$ cat config.mk
export PLATFORM = asap7
export DESIGN_NAME = shift_reg_bank
export DESIGN_NICKNAME = d
export VERILOG_FILES = /design/src/rtl/shift_reg_pkg.sv /design/src/rtl/shift_reg_bit.sv /design/src/rtl/shift_reg_bank.sv
export SDC_FILE = /design/constraint.sdc
export NUM_CORES = 1
export LEC_CHECK = 0
export ABC_AREA = 1
export BUFFER_PORTS_ARGS = -buffer_cell BUFx4_ASAP7_75t_R
export CORE_MARGIN = 1.5
export CORE_UTILIZATION = 55
export CORNER = BC
export DETAILED_ROUTE_END_ITERATION = 7
export PLACE_DENSITY = 0.88
export SLEW_MARGIN = 20
export SYNTH_ARGS = -nofsm -noshare
export SYNTH_HDL_FRONTEND = slang
export SYNTH_HIERARCHICAL = 1
export SYNTH_MINIMUM_KEEP_SIZE = 0
export SYNTH_SLANG_ARGS = --single-unit
$ cat constraint.sdc
# times in ps, capacitances in fF
create_clock -name CK -period 360 [get_ports CK]
set_clock_uncertainty 20 [all_clocks]
set_input_delay 54 -clock CK [delete_from_list [all_inputs] [get_ports CK]]
set_output_delay 54 -clock CK [all_outputs]
set_load 3 [all_outputs]
$ cat src/rtl/shift_reg_pkg.sv
// Shared mode encoding for the shift register bank.
// Imported by the bit slice and the top.
package shift_reg_pkg;

  typedef logic [1:0] mode_t;

  localparam mode_t MODE_HOLD = 2'b00;
  localparam mode_t MODE_LOAD = 2'b01;
  localparam mode_t MODE_SHR  = 2'b10;
  localparam mode_t MODE_SHL  = 2'b11;

endpackage

$ cat src/rtl/shift_reg_bit.sv
// One bit slice: 4:1 next-state mux feeding a flop
// with synchronous active-high reset.
module shift_reg_bit
  import shift_reg_pkg::*;
(
  input  logic  CK,
  input  logic  R,
  input  logic  EN,
  input  mode_t M,
  input  logic  D,
  input  logic  L,
  input  logic  RN,
  input  logic  RB,
  output logic  Q
);

  logic q_q;
  logic q_d;

  // L is the higher neighbour (shift right), RN the lower (shift left)
  always_comb begin
    q_d = q_q;
    if (EN) begin
      case (M)
        MODE_HOLD: q_d = q_q;
        MODE_LOAD: q_d = D;
        MODE_SHR:  q_d = L;
        MODE_SHL:  q_d = RN;
        default:   q_d = 1'bx;
      endcase
    end
  end

  always_ff @(posedge CK) begin
    if (R) q_q <= RB;
    else   q_q <= q_d;
  end

  assign Q = q_q;

endmodule

$ cat src/rtl/shift_reg_bank.sv
// Multi-mode shift register bank: hold/load/shift
// right/shift left, with saturating shift counter and DONE.
module shift_reg_bank
  import shift_reg_pkg::*;
#(
  parameter int               WIDTH   = 8,
  parameter logic [WIDTH-1:0] RST_VAL = '0,
  parameter int               CNT_W   = $clog2(WIDTH+1)
) (
  input  logic             CK,
  input  logic             R,
  input  logic             EN,
  input  mode_t            M,
  input  logic [WIDTH-1:0] D,
  input  logic             SI,
  output logic [WIDTH-1:0] Q,
  output logic [WIDTH-1:0] QN,
  output logic             SO,
  output logic [CNT_W-1:0] CNT,
  output logic             DONE
);

  localparam logic [CNT_W-1:0] CNT_MAX = CNT_W'(WIDTH);
  localparam logic [CNT_W-1:0] CNT_ONE = CNT_W'(1);

  logic [WIDTH-1:0] l_nb;
  logic [WIDTH-1:0] r_nb;
  logic [CNT_W-1:0] cnt_q, cnt_d;
  logic             done_q, done_d;

  // End slices take SI as their outer neighbour
  assign l_nb = {SI, Q[WIDTH-1:1]};
  assign r_nb = {Q[WIDTH-2:0], SI};

  for (genvar i = 0; i < WIDTH; i++) begin : g_bit
    shift_reg_bit u_bit (
      .CK (CK),
      .R  (R),
      .EN (EN),
      .M  (M),
      .D  (D[i]),
      .L  (l_nb[i]),
      .RN (r_nb[i]),
      .RB (RST_VAL[i]),
      .Q  (Q[i])
    );
  end

  always_comb begin
    cnt_d  = cnt_q;
    done_d = 1'b0;
    if (EN) begin
      case (M)
        MODE_LOAD: cnt_d = '0;
        MODE_SHR, MODE_SHL: begin
          if (cnt_q != CNT_MAX) begin
            cnt_d  = cnt_q + CNT_ONE;
            done_d = (cnt_q == CNT_MAX - CNT_ONE);
          end
        end
        default: cnt_d = cnt_q;
      endcase
    end
  end

  always_ff @(posedge CK) begin
    if (R) begin
      cnt_q  <= '0;
      done_q <= 1'b0;
    end else begin
      cnt_q  <= cnt_d;
      done_q <= done_d;
    end
  end

  assign QN   = ~Q;
  assign SO   = (M == MODE_SHR) ? Q[0] : Q[WIDTH-1];
  assign CNT  = cnt_q;
  assign DONE = done_q;

endmodule

==> metrics.yaml, run 1 <==
cp_num_buf_inv: 3
regArea_um2: 3.79
criticalPathCategory: "input port to output port"
row_count: 20
synth_cell_types: 22
max-cap-violations: 0
syn_inst: 174
track_usage: 0.0581
switching_share: 0.364
pwr-share-clk: 0.260
clock_path_buffers: 2
cts_root_buf: "BUFx2"
place_inst: 254
min_from: "R"
comb_power_share: 0.418
critPathMaxFanout: 27
io_buffers: 35
holdBufCountCts: 0
r2r-end: "CNT[2]$_SDFFE_PP0P_"
path_common_cell: "BUFx4"
crit_arrival_ps: 177
worstPathCellList: "BUFx4 > INVx1 > OR2x2 > NOR2x1 > AO21x1 > BUFx4"
cts.sinks: 13
postCtsSetupBuffers: 0
gr-total-overflow: 0
ios: 36
crit_required_ps: 286
cts_resized: 0
drive_above_1_share: 0.303
via_count: 1416
globalplace.congestion: 0.506
stdcell_count: 258
fmaxAchievable_ghz: 3.99
grt_max_degree: 28
setup_tns_ps: 0
area_growth_pct: 30.0
status: "completed"
dr.pass1.iters: 2
hold_ws_ps: 27.2
hold_end: "CNT[1]$_SDFFE_PP0P_"
remaining_drc_errors: 0
routed_wl_um: 332
irDropWorstVdd_uv: 5090
drt_iter0_markers: 36
crit_path_end_kind: "output port"
tightest_slew_ps: 57.9
viasPerCell: 5.49
setup_ws_ps: 109
cts_tree: "built"
final_core_util: 0.755
cp_slowest_stage_delay_ps: 27
hold_viol_final: 0
htreeDepth: 1
synth_area_um2: 17.6
cp_top_family: "buffers and inverters"
synth-main-ff-cell: "DFFHQNx1"
grt_pass1_vias: 1353
fin_crit_sh: 0.696
fillCellCount: 160
worst_r2r_startpoint: "CNT[0]$_SDFFE_PP0P_"
reg2reg_setup_slack_ps: 182
dieArea_um2: 75.0
syn_avg_cell_area_um2: 0.101
place_ws_ps: 112
relSlewSlack: 0.819
detailed_place_hpwl_um: 280
rsz0062_at_grt: "false"
pwr-share-seq: 0.321
reg2reg_depth: 5
ant_nets: 0
yosys_warnings: 40
cts_buffers: 3
ys_seq_area_frac: 0.215
wire_per_inst_um: 1.29
p_leak_nw: 13.0
power_density_nw_per_um2: 8460
p_int_w: 0.000123
synth_seq_cells: 13
cpMaxStageDelayCell: "BUFx4"
multi_input_area_um2: 10.9
die_x_um: 8.66
hold_depth: 2
cts.clk_slew.worst_paths_ps: 20
async_reset_ff_frac: 0
layout.nets: 233
min_period_ps: 251
antenna_cells: 0
report.final.slew_viol_count: 0
clock_latency_ps: 32
hp-class: "input port to register"
dieHeight_um: 8.66
start_util: 0.581
finalSetupViolCount: 0
core_um2: 30.3
switchingPower_w: 0.0000705
grt_pass1_wl_um: 583
start_kind: "input port"
registers in the layout (all words and copies together) (netlist names):
signal	cells
g_bit.u_bit/Q	8
CNT	4
DONE	1
placed cells by master (no fill, tap or decap):
cell type,count
TIELOx1,8
NAND3x1,4
INVx2,9
NOR2x2,2
AND3x1,1
OA21x2,9
DFFHQNx1,13
INVx3,1
BUFx2,3
INVx1,45
AO21x1,1
NOR2x1,2
NOR3x1,1
OAI21x1,20
INVx4,1
BUFx4,35
NAND2x2,3
AOI21x1,21
NAND2x1,28
OR2x2,1
AND2x2,1
OR3x1,8
BUFx12,1
per-stage QoR:
step | total power [W] | area, µm²
after detailed placement | 0.000146 | 22.4
after floorplan | 0.000117 | 17.9
final | 0.000194 | 22.9
after global routing | 0.000201 | 22.9
after global placement | 0.000145 | 22.4
after CTS | 0.000195 | 22.9
logic make-up after synthesis:
kind of cell,count (synthesis),synth area share
AND/OR/NAND/NOR,51,0.291
flip-flops,13,0.215
buffers and inverters,58,0.163
other,1,0.00248
AO/OA/AOI/OAI,51,0.329
worst max-delay path by stage:
stage | startpoint | to | slack (ps) | cells after the start
6_report | M[1] | SO | 109 | 6
5_1_grt | M[1] | SO | 107 | 6
4_1_cts | M[1] | SO | 112 | 6
3_5_place_dp | M[1] | SO | 112 | 6
3_3_place_gp | M[1] | SO | 113 | 6
2_1_floorplan | M[1] | SO | 169 | 4
layer usage:
| metal | wire length [µm] | global-route usage | up-vias |
|---|---|---|---|
| M3 | 167 | 0.116 | 64 |
| M7 | 0 | 0 | - |
| M4 | 27 | 0.0215 | 29 |
| M2 | 117 | 0.119 | 716 |
| M6 | 0 | 0 | 0 |
| M1 | - | - | 607 |
| M5 | 19 | 0.0262 | 0 |
power groups by stage:
stage | Combinational (W) | Sequential, W | Clock (W)
2_1_floorplan | 0.0000535 | 0.0000632 | 0
3_3_place_gp | 0.0000807 | 0.0000641 | 0
3_5_place_dp | 0.0000818 | 0.0000642 | 0
4_1_cts | 0.0000819 | 0.0000623 | 0.0000512
5_1_grt | 0.0000852 | 0.0000625 | 0.0000529
6_report | 0.0000811 | 0.0000623 | 0.0000504
synth_stat cells (2+ instances only):
cell type  number  area, µm²
NAND2x2         3      0.437
NAND2x1        28       2.45
NOR2x1          2      0.175
NAND3x1         4      0.642
DFFHQNx1       13       3.79
INVx1          45       1.97
OAI21x1        20       2.33
AOI21x1        21       2.45
INVx2           9      0.525
NOR2x2          2      0.292
OR3x1           8      0.700
OA21x2          9      0.919
final cells by class:
| class | instances | area share |
|---|---|---|
| sequential | 13 | 0.166 |
| tap | 40 | 0.0510 |
| multi-input combinational | 102 | 0.476 |
| timing repair buffer | 35 | 0.156 |
| clock buffer | 4 | 0.0197 |
| inverter | 56 | 0.116 |
| tie | 8 | 0.0153 |
(Power assumes the default switching activity.)
==> inputs of run 2 (changes only) <==
--- a/config.mk
+++ b/config.mk
@@ -5,13 +5,13 @@
 export SDC_FILE = /design/constraint.sdc
 export NUM_CORES = 1
 export LEC_CHECK = 0
-export ABC_AREA = 1
+export ABC_AREA = 0
 export BUFFER_PORTS_ARGS = -buffer_cell BUFx4_ASAP7_75t_R
 export CORE_MARGIN = 1.5
-export CORE_UTILIZATION = 55
+export CORE_UTILIZATION = 47
 export CORNER = BC
 export DETAILED_ROUTE_END_ITERATION = 7
-export PLACE_DENSITY = 0.88
+export PLACE_DENSITY = 0.82
 export SLEW_MARGIN = 20
 export SYNTH_ARGS = -nofsm -noshare
 export SYNTH_HDL_FRONTEND = slang
==> constraint.sdc (replaced) <==
# times in ps, capacitances in fF
create_clock -name CK -period 210 [get_ports CK]
set_clock_uncertainty 20 [all_clocks]
set_input_delay 31.5 -clock CK [delete_from_list [all_inputs] [get_ports CK]]
set_output_delay 31.5 -clock CK [all_outputs]
set_load 3 [all_outputs]
==> metrics.yaml, run 2 <==
final_cell_mix: "INVx1 (54), BUFx4 (35), OA21x2 (19)"
wire_per_inst_um: 1.31
report.final.slew_viol_count: 0
cts.clk_slew.worst_paths_ps: 20
htreeDepth: 1
synth_top_area_share: 0.249
cts.sinks: 13
max-cap-violations: 0
finalSetupViolCount: 0
core_um2: 30.6
ant_nets: 0
criticalPathCategory: "register to output port"
detailed_place_hpwl_um: 253
antenna_cells: 0
cts_buffers: 3
final_common_cell: "INVx1"
clock_latency_ps: 31
drive_above_1_share: 0.401
ys_seq_area_frac: 0.249
via_count: 1327
hold_viol_final: 0
start_kind: "register"
tightest_slew_ps: 56.1
dieArea_um2: 75.5
relSlewSlack: 0.825
hp-class: "input port to register"
synth-main-ff-cell: "DFFHQNx1"
ios: 36
total_power_w: 0.000287
cts_root_buf: "BUFx2"
dieHeight_um: 8.69
power_density_nw_per_um2: 13800
grt_pass1_wl_um: 530
holdBufCountCts: 0
cts_resized: 0
syn_inst: 154
viasPerCell: 5.48
area_growth_pct: 36.2
synth_area_um2: 15.2
remaining_drc_errors: 0
path_common_cell: "INVx1"
cp_slowest_stage_delay_ps: 36
synth_common_cells: "INVx1 (54), OA21x2 (19), AND3x1 (13), DFFHQNx1 (13), NAND2x1 (10)"
setup_ws_ps: 14.7
yosys-top-cells-area: "DFFHQNx1 (25%), INVx1 (16%), OA21x2 (13%)"
grt_pass1_vias: 1255
grt_max_degree: 37
synth_seq_cells: 13
synth_top_area_cell: "DFFHQNx1"
place_ws_ps: 31.7
fmaxAchievable_ghz: 5.12
crit_required_ps: 159
fin_crit_sh: 0.930
final_core_util: 0.677
layout.nets: 217
crit_path_end_kind: "output port"
syn_avg_cell_area_um2: 0.0988
min_period_ps: 195
critPathMaxFanout: 4
irDropWorstVdd_uv: 8230
gr-usage-m2: 0.103
rsz0062_at_grt: "false"
start_util: 0.497
cpMaxStageDelayCell: "DFFHQNx1"
yosys_warnings: 40
gr-total-overflow: 0
synth_cell_types: 19
yosysMostFrequentCell: "INVx1"
p_leak_nw: 11.9
postCtsSetupBuffers: 0
drt_iter0_markers: 31
crit_arrival_ps: 144
worstPathCellList: "INVx1 > INVx1 > OR3x1 > NAND2x1 > BUFx4"
dr.pass1.iters: 2
largest_register_ffs: 8
m3_usage: 0.105
setup_tns_ps: 0
routed_wl_um: 316
cts_tree: "built"
row_count: 20
die_x_um: 8.69
clock_path_buffers: 2
top_usage_layer: "M3"
track_usage: 0.0516
globalplace.congestion: 0.479
io_buffers: 35
m4_usage: 0.0186
status: "completed"
async_reset_ff_frac: 0
[run 2: cell count changes after synthesis, moves of 3 or more]
cell | before | now
AOI21x1 | 21 | 0
NAND2x1 | 28 | 10
AND3x1 | 1 | 13
OAI21x1 | 20 | 9
OA21x2 | 9 | 19
INVx1 | 45 | 54
INVx2 | 9 | 0
AO22x2 | 0 | 8
OA211x2 | 0 | 8
OR3x1 | 8 | 2
NOR2x1 | 2 | 7
NAND3x1 | 4 | 0
NAND2x2 | 3 | 0
[run 2: worst max-delay path, delay by kind of cell (launching register included)]
kind / cells / cell delay, ps
buffers and inverters: 3 / 45
and+or+nand+nor: 2 / 31
DFF: 1 / 36
[run 2: routing by layer]
metal  wire length (µm)  share of wire
M2                  110           0.35
M3                  154           0.49
M4                   31          0.098
M5                   20          0.063
M6                    0              0
M7                    0              0
[run 2: area by class of cell]
class,count,area (µm²)
Timing Repair Buffer,37,3.75
Tie cell,8,0.350
Tap cell,40,1.17
Fill cell,179,9.89
Sequential cell,13,3.79
Inverter,55,2.43
Clock buffer,4,0.292
Multi-Input combinational cell,85,8.95
[run 2: power by group]
part	internal (W)	switching, W
sequential	0.000101	0.00000382
combinational	0.0000623	0.0000610
clock	0.0000254	0.0000330
total	0.000189	0.0000978
[run 2: kinds of logic after synthesis]
group	count (synthesis)	share of synthesized area
buffers and inverters	55	0.160
AOI/OAI and AO/OA	48	0.367
and+or+nand+nor	37	0.221
DFF	13	0.249
other	1	0.00287
[run 2: stage by stage]
stage	hold slack, ps	instance area [µm²]	instances
after global placement	33.0	20.4	238
after global routing	14.5	20.7	242
after detailed placement	34.1	20.4	238
after floorplan	18.6	15.5	161
final	15.1	20.7	242
after CTS	15.1	20.7	242
[run 2: final timing paths]
check / slack [ps] / from / cells past startpoint / end
worst max-delay path: 15 / g_bit[0].u_bit/Q$_DFFE_PP_ / 5 / SO
worst max register to register: 45 / CNT[1]$_SDFFE_PP0P_ / 4 / CNT[3]$_SDFFE_PP0P_
worst min register to register: 35 / CNT[3]$_SDFFE_PP0P_ / 1 / DONE$_SDFF_PP0_
worst min-delay path: 15 / EN / 3 / DONE$_SDFF_PP0_
==> inputs of run 3 (changes only) <==
--- a/config.mk
+++ b/config.mk
@@ -8,10 +8,10 @@
 export ABC_AREA = 0
 export BUFFER_PORTS_ARGS = -buffer_cell BUFx4_ASAP7_75t_R
 export CORE_MARGIN = 1.5
-export CORE_UTILIZATION = 47
+export CORE_UTILIZATION = 52
 export CORNER = BC
 export DETAILED_ROUTE_END_ITERATION = 7
-export PLACE_DENSITY = 0.82
+export PLACE_DENSITY = 0.86
 export SLEW_MARGIN = 20
 export SYNTH_ARGS = -nofsm -noshare
 export SYNTH_HDL_FRONTEND = slang
==> constraint.sdc (replaced) <==
# times in ps, capacitances in fF
create_clock -name CK -period 200 [get_ports CK]
set_clock_uncertainty 20 [all_clocks]
set_input_delay 30 -clock CK [delete_from_list [all_inputs] [get_ports CK]]
set_output_delay 30 -clock CK [all_outputs]
set_load 3 [all_outputs]
==> metrics.yaml, run 3 (synthesis results as in run 2) <==
status: "completed"
crit_path_start: "g_bit[0].u_bit/Q$_DFFE_PP_"
dieHeight_um: 8.41
area_growth_pct: 37.3
cts_root_buf: "BUFx2"
hp-class: "input port to register"
pwr-share-seq: 0.334
die_x_um: 8.41
grt_pass1_vias: 1337
crit_arrival_ps: 145
htreeDepth: 1
tightest_slew_ps: 55.5
max-cap-violations: 0
critPathMaxFanout: 4
pwr-share-clk: 0.270
ant_nets: 0
p_leak_nw: 12.2
dieArea_um2: 70.7
min_period_ps: 195
postCtsSetupBuffers: 0
dr.pass1.iters: 2
viasPerCell: 5.73
start_kind: "register"
cp_num_buf_inv: 3
remaining_drc_errors: 0
cts.sinks: 13
clock_path_buffers: 2
comb_power_share: 0.396
start_util: 0.555
worst_r2r_startpoint: "CNT[1]$_SDFFE_PP0P_"
drt_iter0_markers: 16
relSlewSlack: 0.827
cp_top_family: "buffers and inverters"
setup_tns_ps: 0
grt_max_degree: 37
final_common_cell: "INVx1"
cpMaxStageDelayCell: "DFFHQNx1"
final_cell_mix: "INVx1 (54), BUFx4 (35), OA21x2 (19)"
clock_latency_ps: 31
holdBufCountCts: 0
crit_path_end_kind: "output port"
io_buffers: 35
core_um2: 27.4
p_int_w: 0.000226
cts_tree: "built"
detailed_place_hpwl_um: 262
row_count: 19
crit_required_ps: 150
cp_slowest_stage_delay_ps: 36
report.final.slew_viol_count: 0
power_density_nw_per_um2: 15800
antenna_cells: 0
min_from: "EN"
grt_pass1_wl_um: 564
routed_wl_um: 329
finalSetupViolCount: 0
hold_viol_final: 0
gr-total-overflow: 0
switchingPower_w: 0.000104
rsz0062_at_grt: "false"
fin_crit_sh: 0.977
wire_per_inst_um: 1.37
layout.nets: 217
ios: 36
cts.clk_slew.worst_paths_ps: 20
criticalPathCategory: "register to output port"
globalplace.congestion: 0.509
largest_register_ffs: 8
via_count: 1375
worstPathCellList: "INVx1 > INVx1 > OR3x1 > NAND2x1 > BUFx4"
irDropWorstVdd_uv: 10100
track_usage: 0.0602
final_core_util: 0.762
cts_resized: 0
switching_share: 0.316
fmaxAchievable_ghz: 5.12
path_common_cell: "INVx1"
drive_above_1_share: 0.401
cts_buffers: 3
-- run 3: cell count changes in the layout (fill, tap and decap cells not counted) --
cell,before,now
BUFx12,0,1
BUFx2,4,3
BUFx3,2,1
BUFx6f,0,1
-- run 3: layer usage --
metal | up-vias | track usage | wire [µm]
M7 | - | 0 | 0
M6 | 0 | 0 | 0
M5 | 0 | 0.0240 | 19
M4 | 20 | 0.0201 | 29
M3 | 74 | 0.123 | 161
M2 | 700 | 0.125 | 119
M1 | 581 | - | -
-- run 3: worst min-delay path: stages --
cell and delay [ps]:
BUFx4 17, AND2x4 14, AND5x1 16
-- run 3: metrics by stage --
step                cells  instance area, µm²  power (W)  setup WS (ps)  hold WS, ps
global route          240                20.9   0.000340          0.277         12.5
global placement      236                20.4   0.000243           26.8         33.0
floorplan             161                15.5   0.000190           33.4         17.1
finish                240                20.9   0.000330           4.54         13.4
detailed placement    236                20.4   0.000245           26.4         33.5
CTS                   240                20.9   0.000332           4.07         12.8
-- run 3: path summary, 6_finish.rpt --
| kind | endpoint | slack (ps) | depth (start not counted) |
|---|---|---|---|
| worst min-delay path | DONE$_SDFF_PP0_ | 13 | 3 |
| worst min register to register | DONE$_SDFF_PP0_ | 34 | 1 |
| worst max register to register | CNT[3]$_SDFFE_PP0P_ | 34 | 4 |
| worst max-delay path | SO | 5 | 5 |
-- run 3: cell type report --
type                            count  area, µm²
Clock buffer                        4      0.452
Sequential cell                    13       3.79
Inverter                           55       2.43
Fill cell                         146       6.53
Timing Repair Buffer               37       3.81
Tie cell                            8      0.350
Multi-Input combinational cell     85       8.95
Tap cell                           38       1.11
-- run 3: power groups by stage --
stage / Combinational, W / Clock, W / Sequential, W
after detailed placement: 0.000132 / 0 / 0.000114
after CTS: 0.000132 / 0.0000897 / 0.000110
after global placement: 0.000129 / 0 / 0.000113
after global routing: 0.000137 / 0.0000921 / 0.000110
after floorplan: 0.0000765 / 0 / 0.000113
final: 0.000131 / 0.0000891 / 0.000110
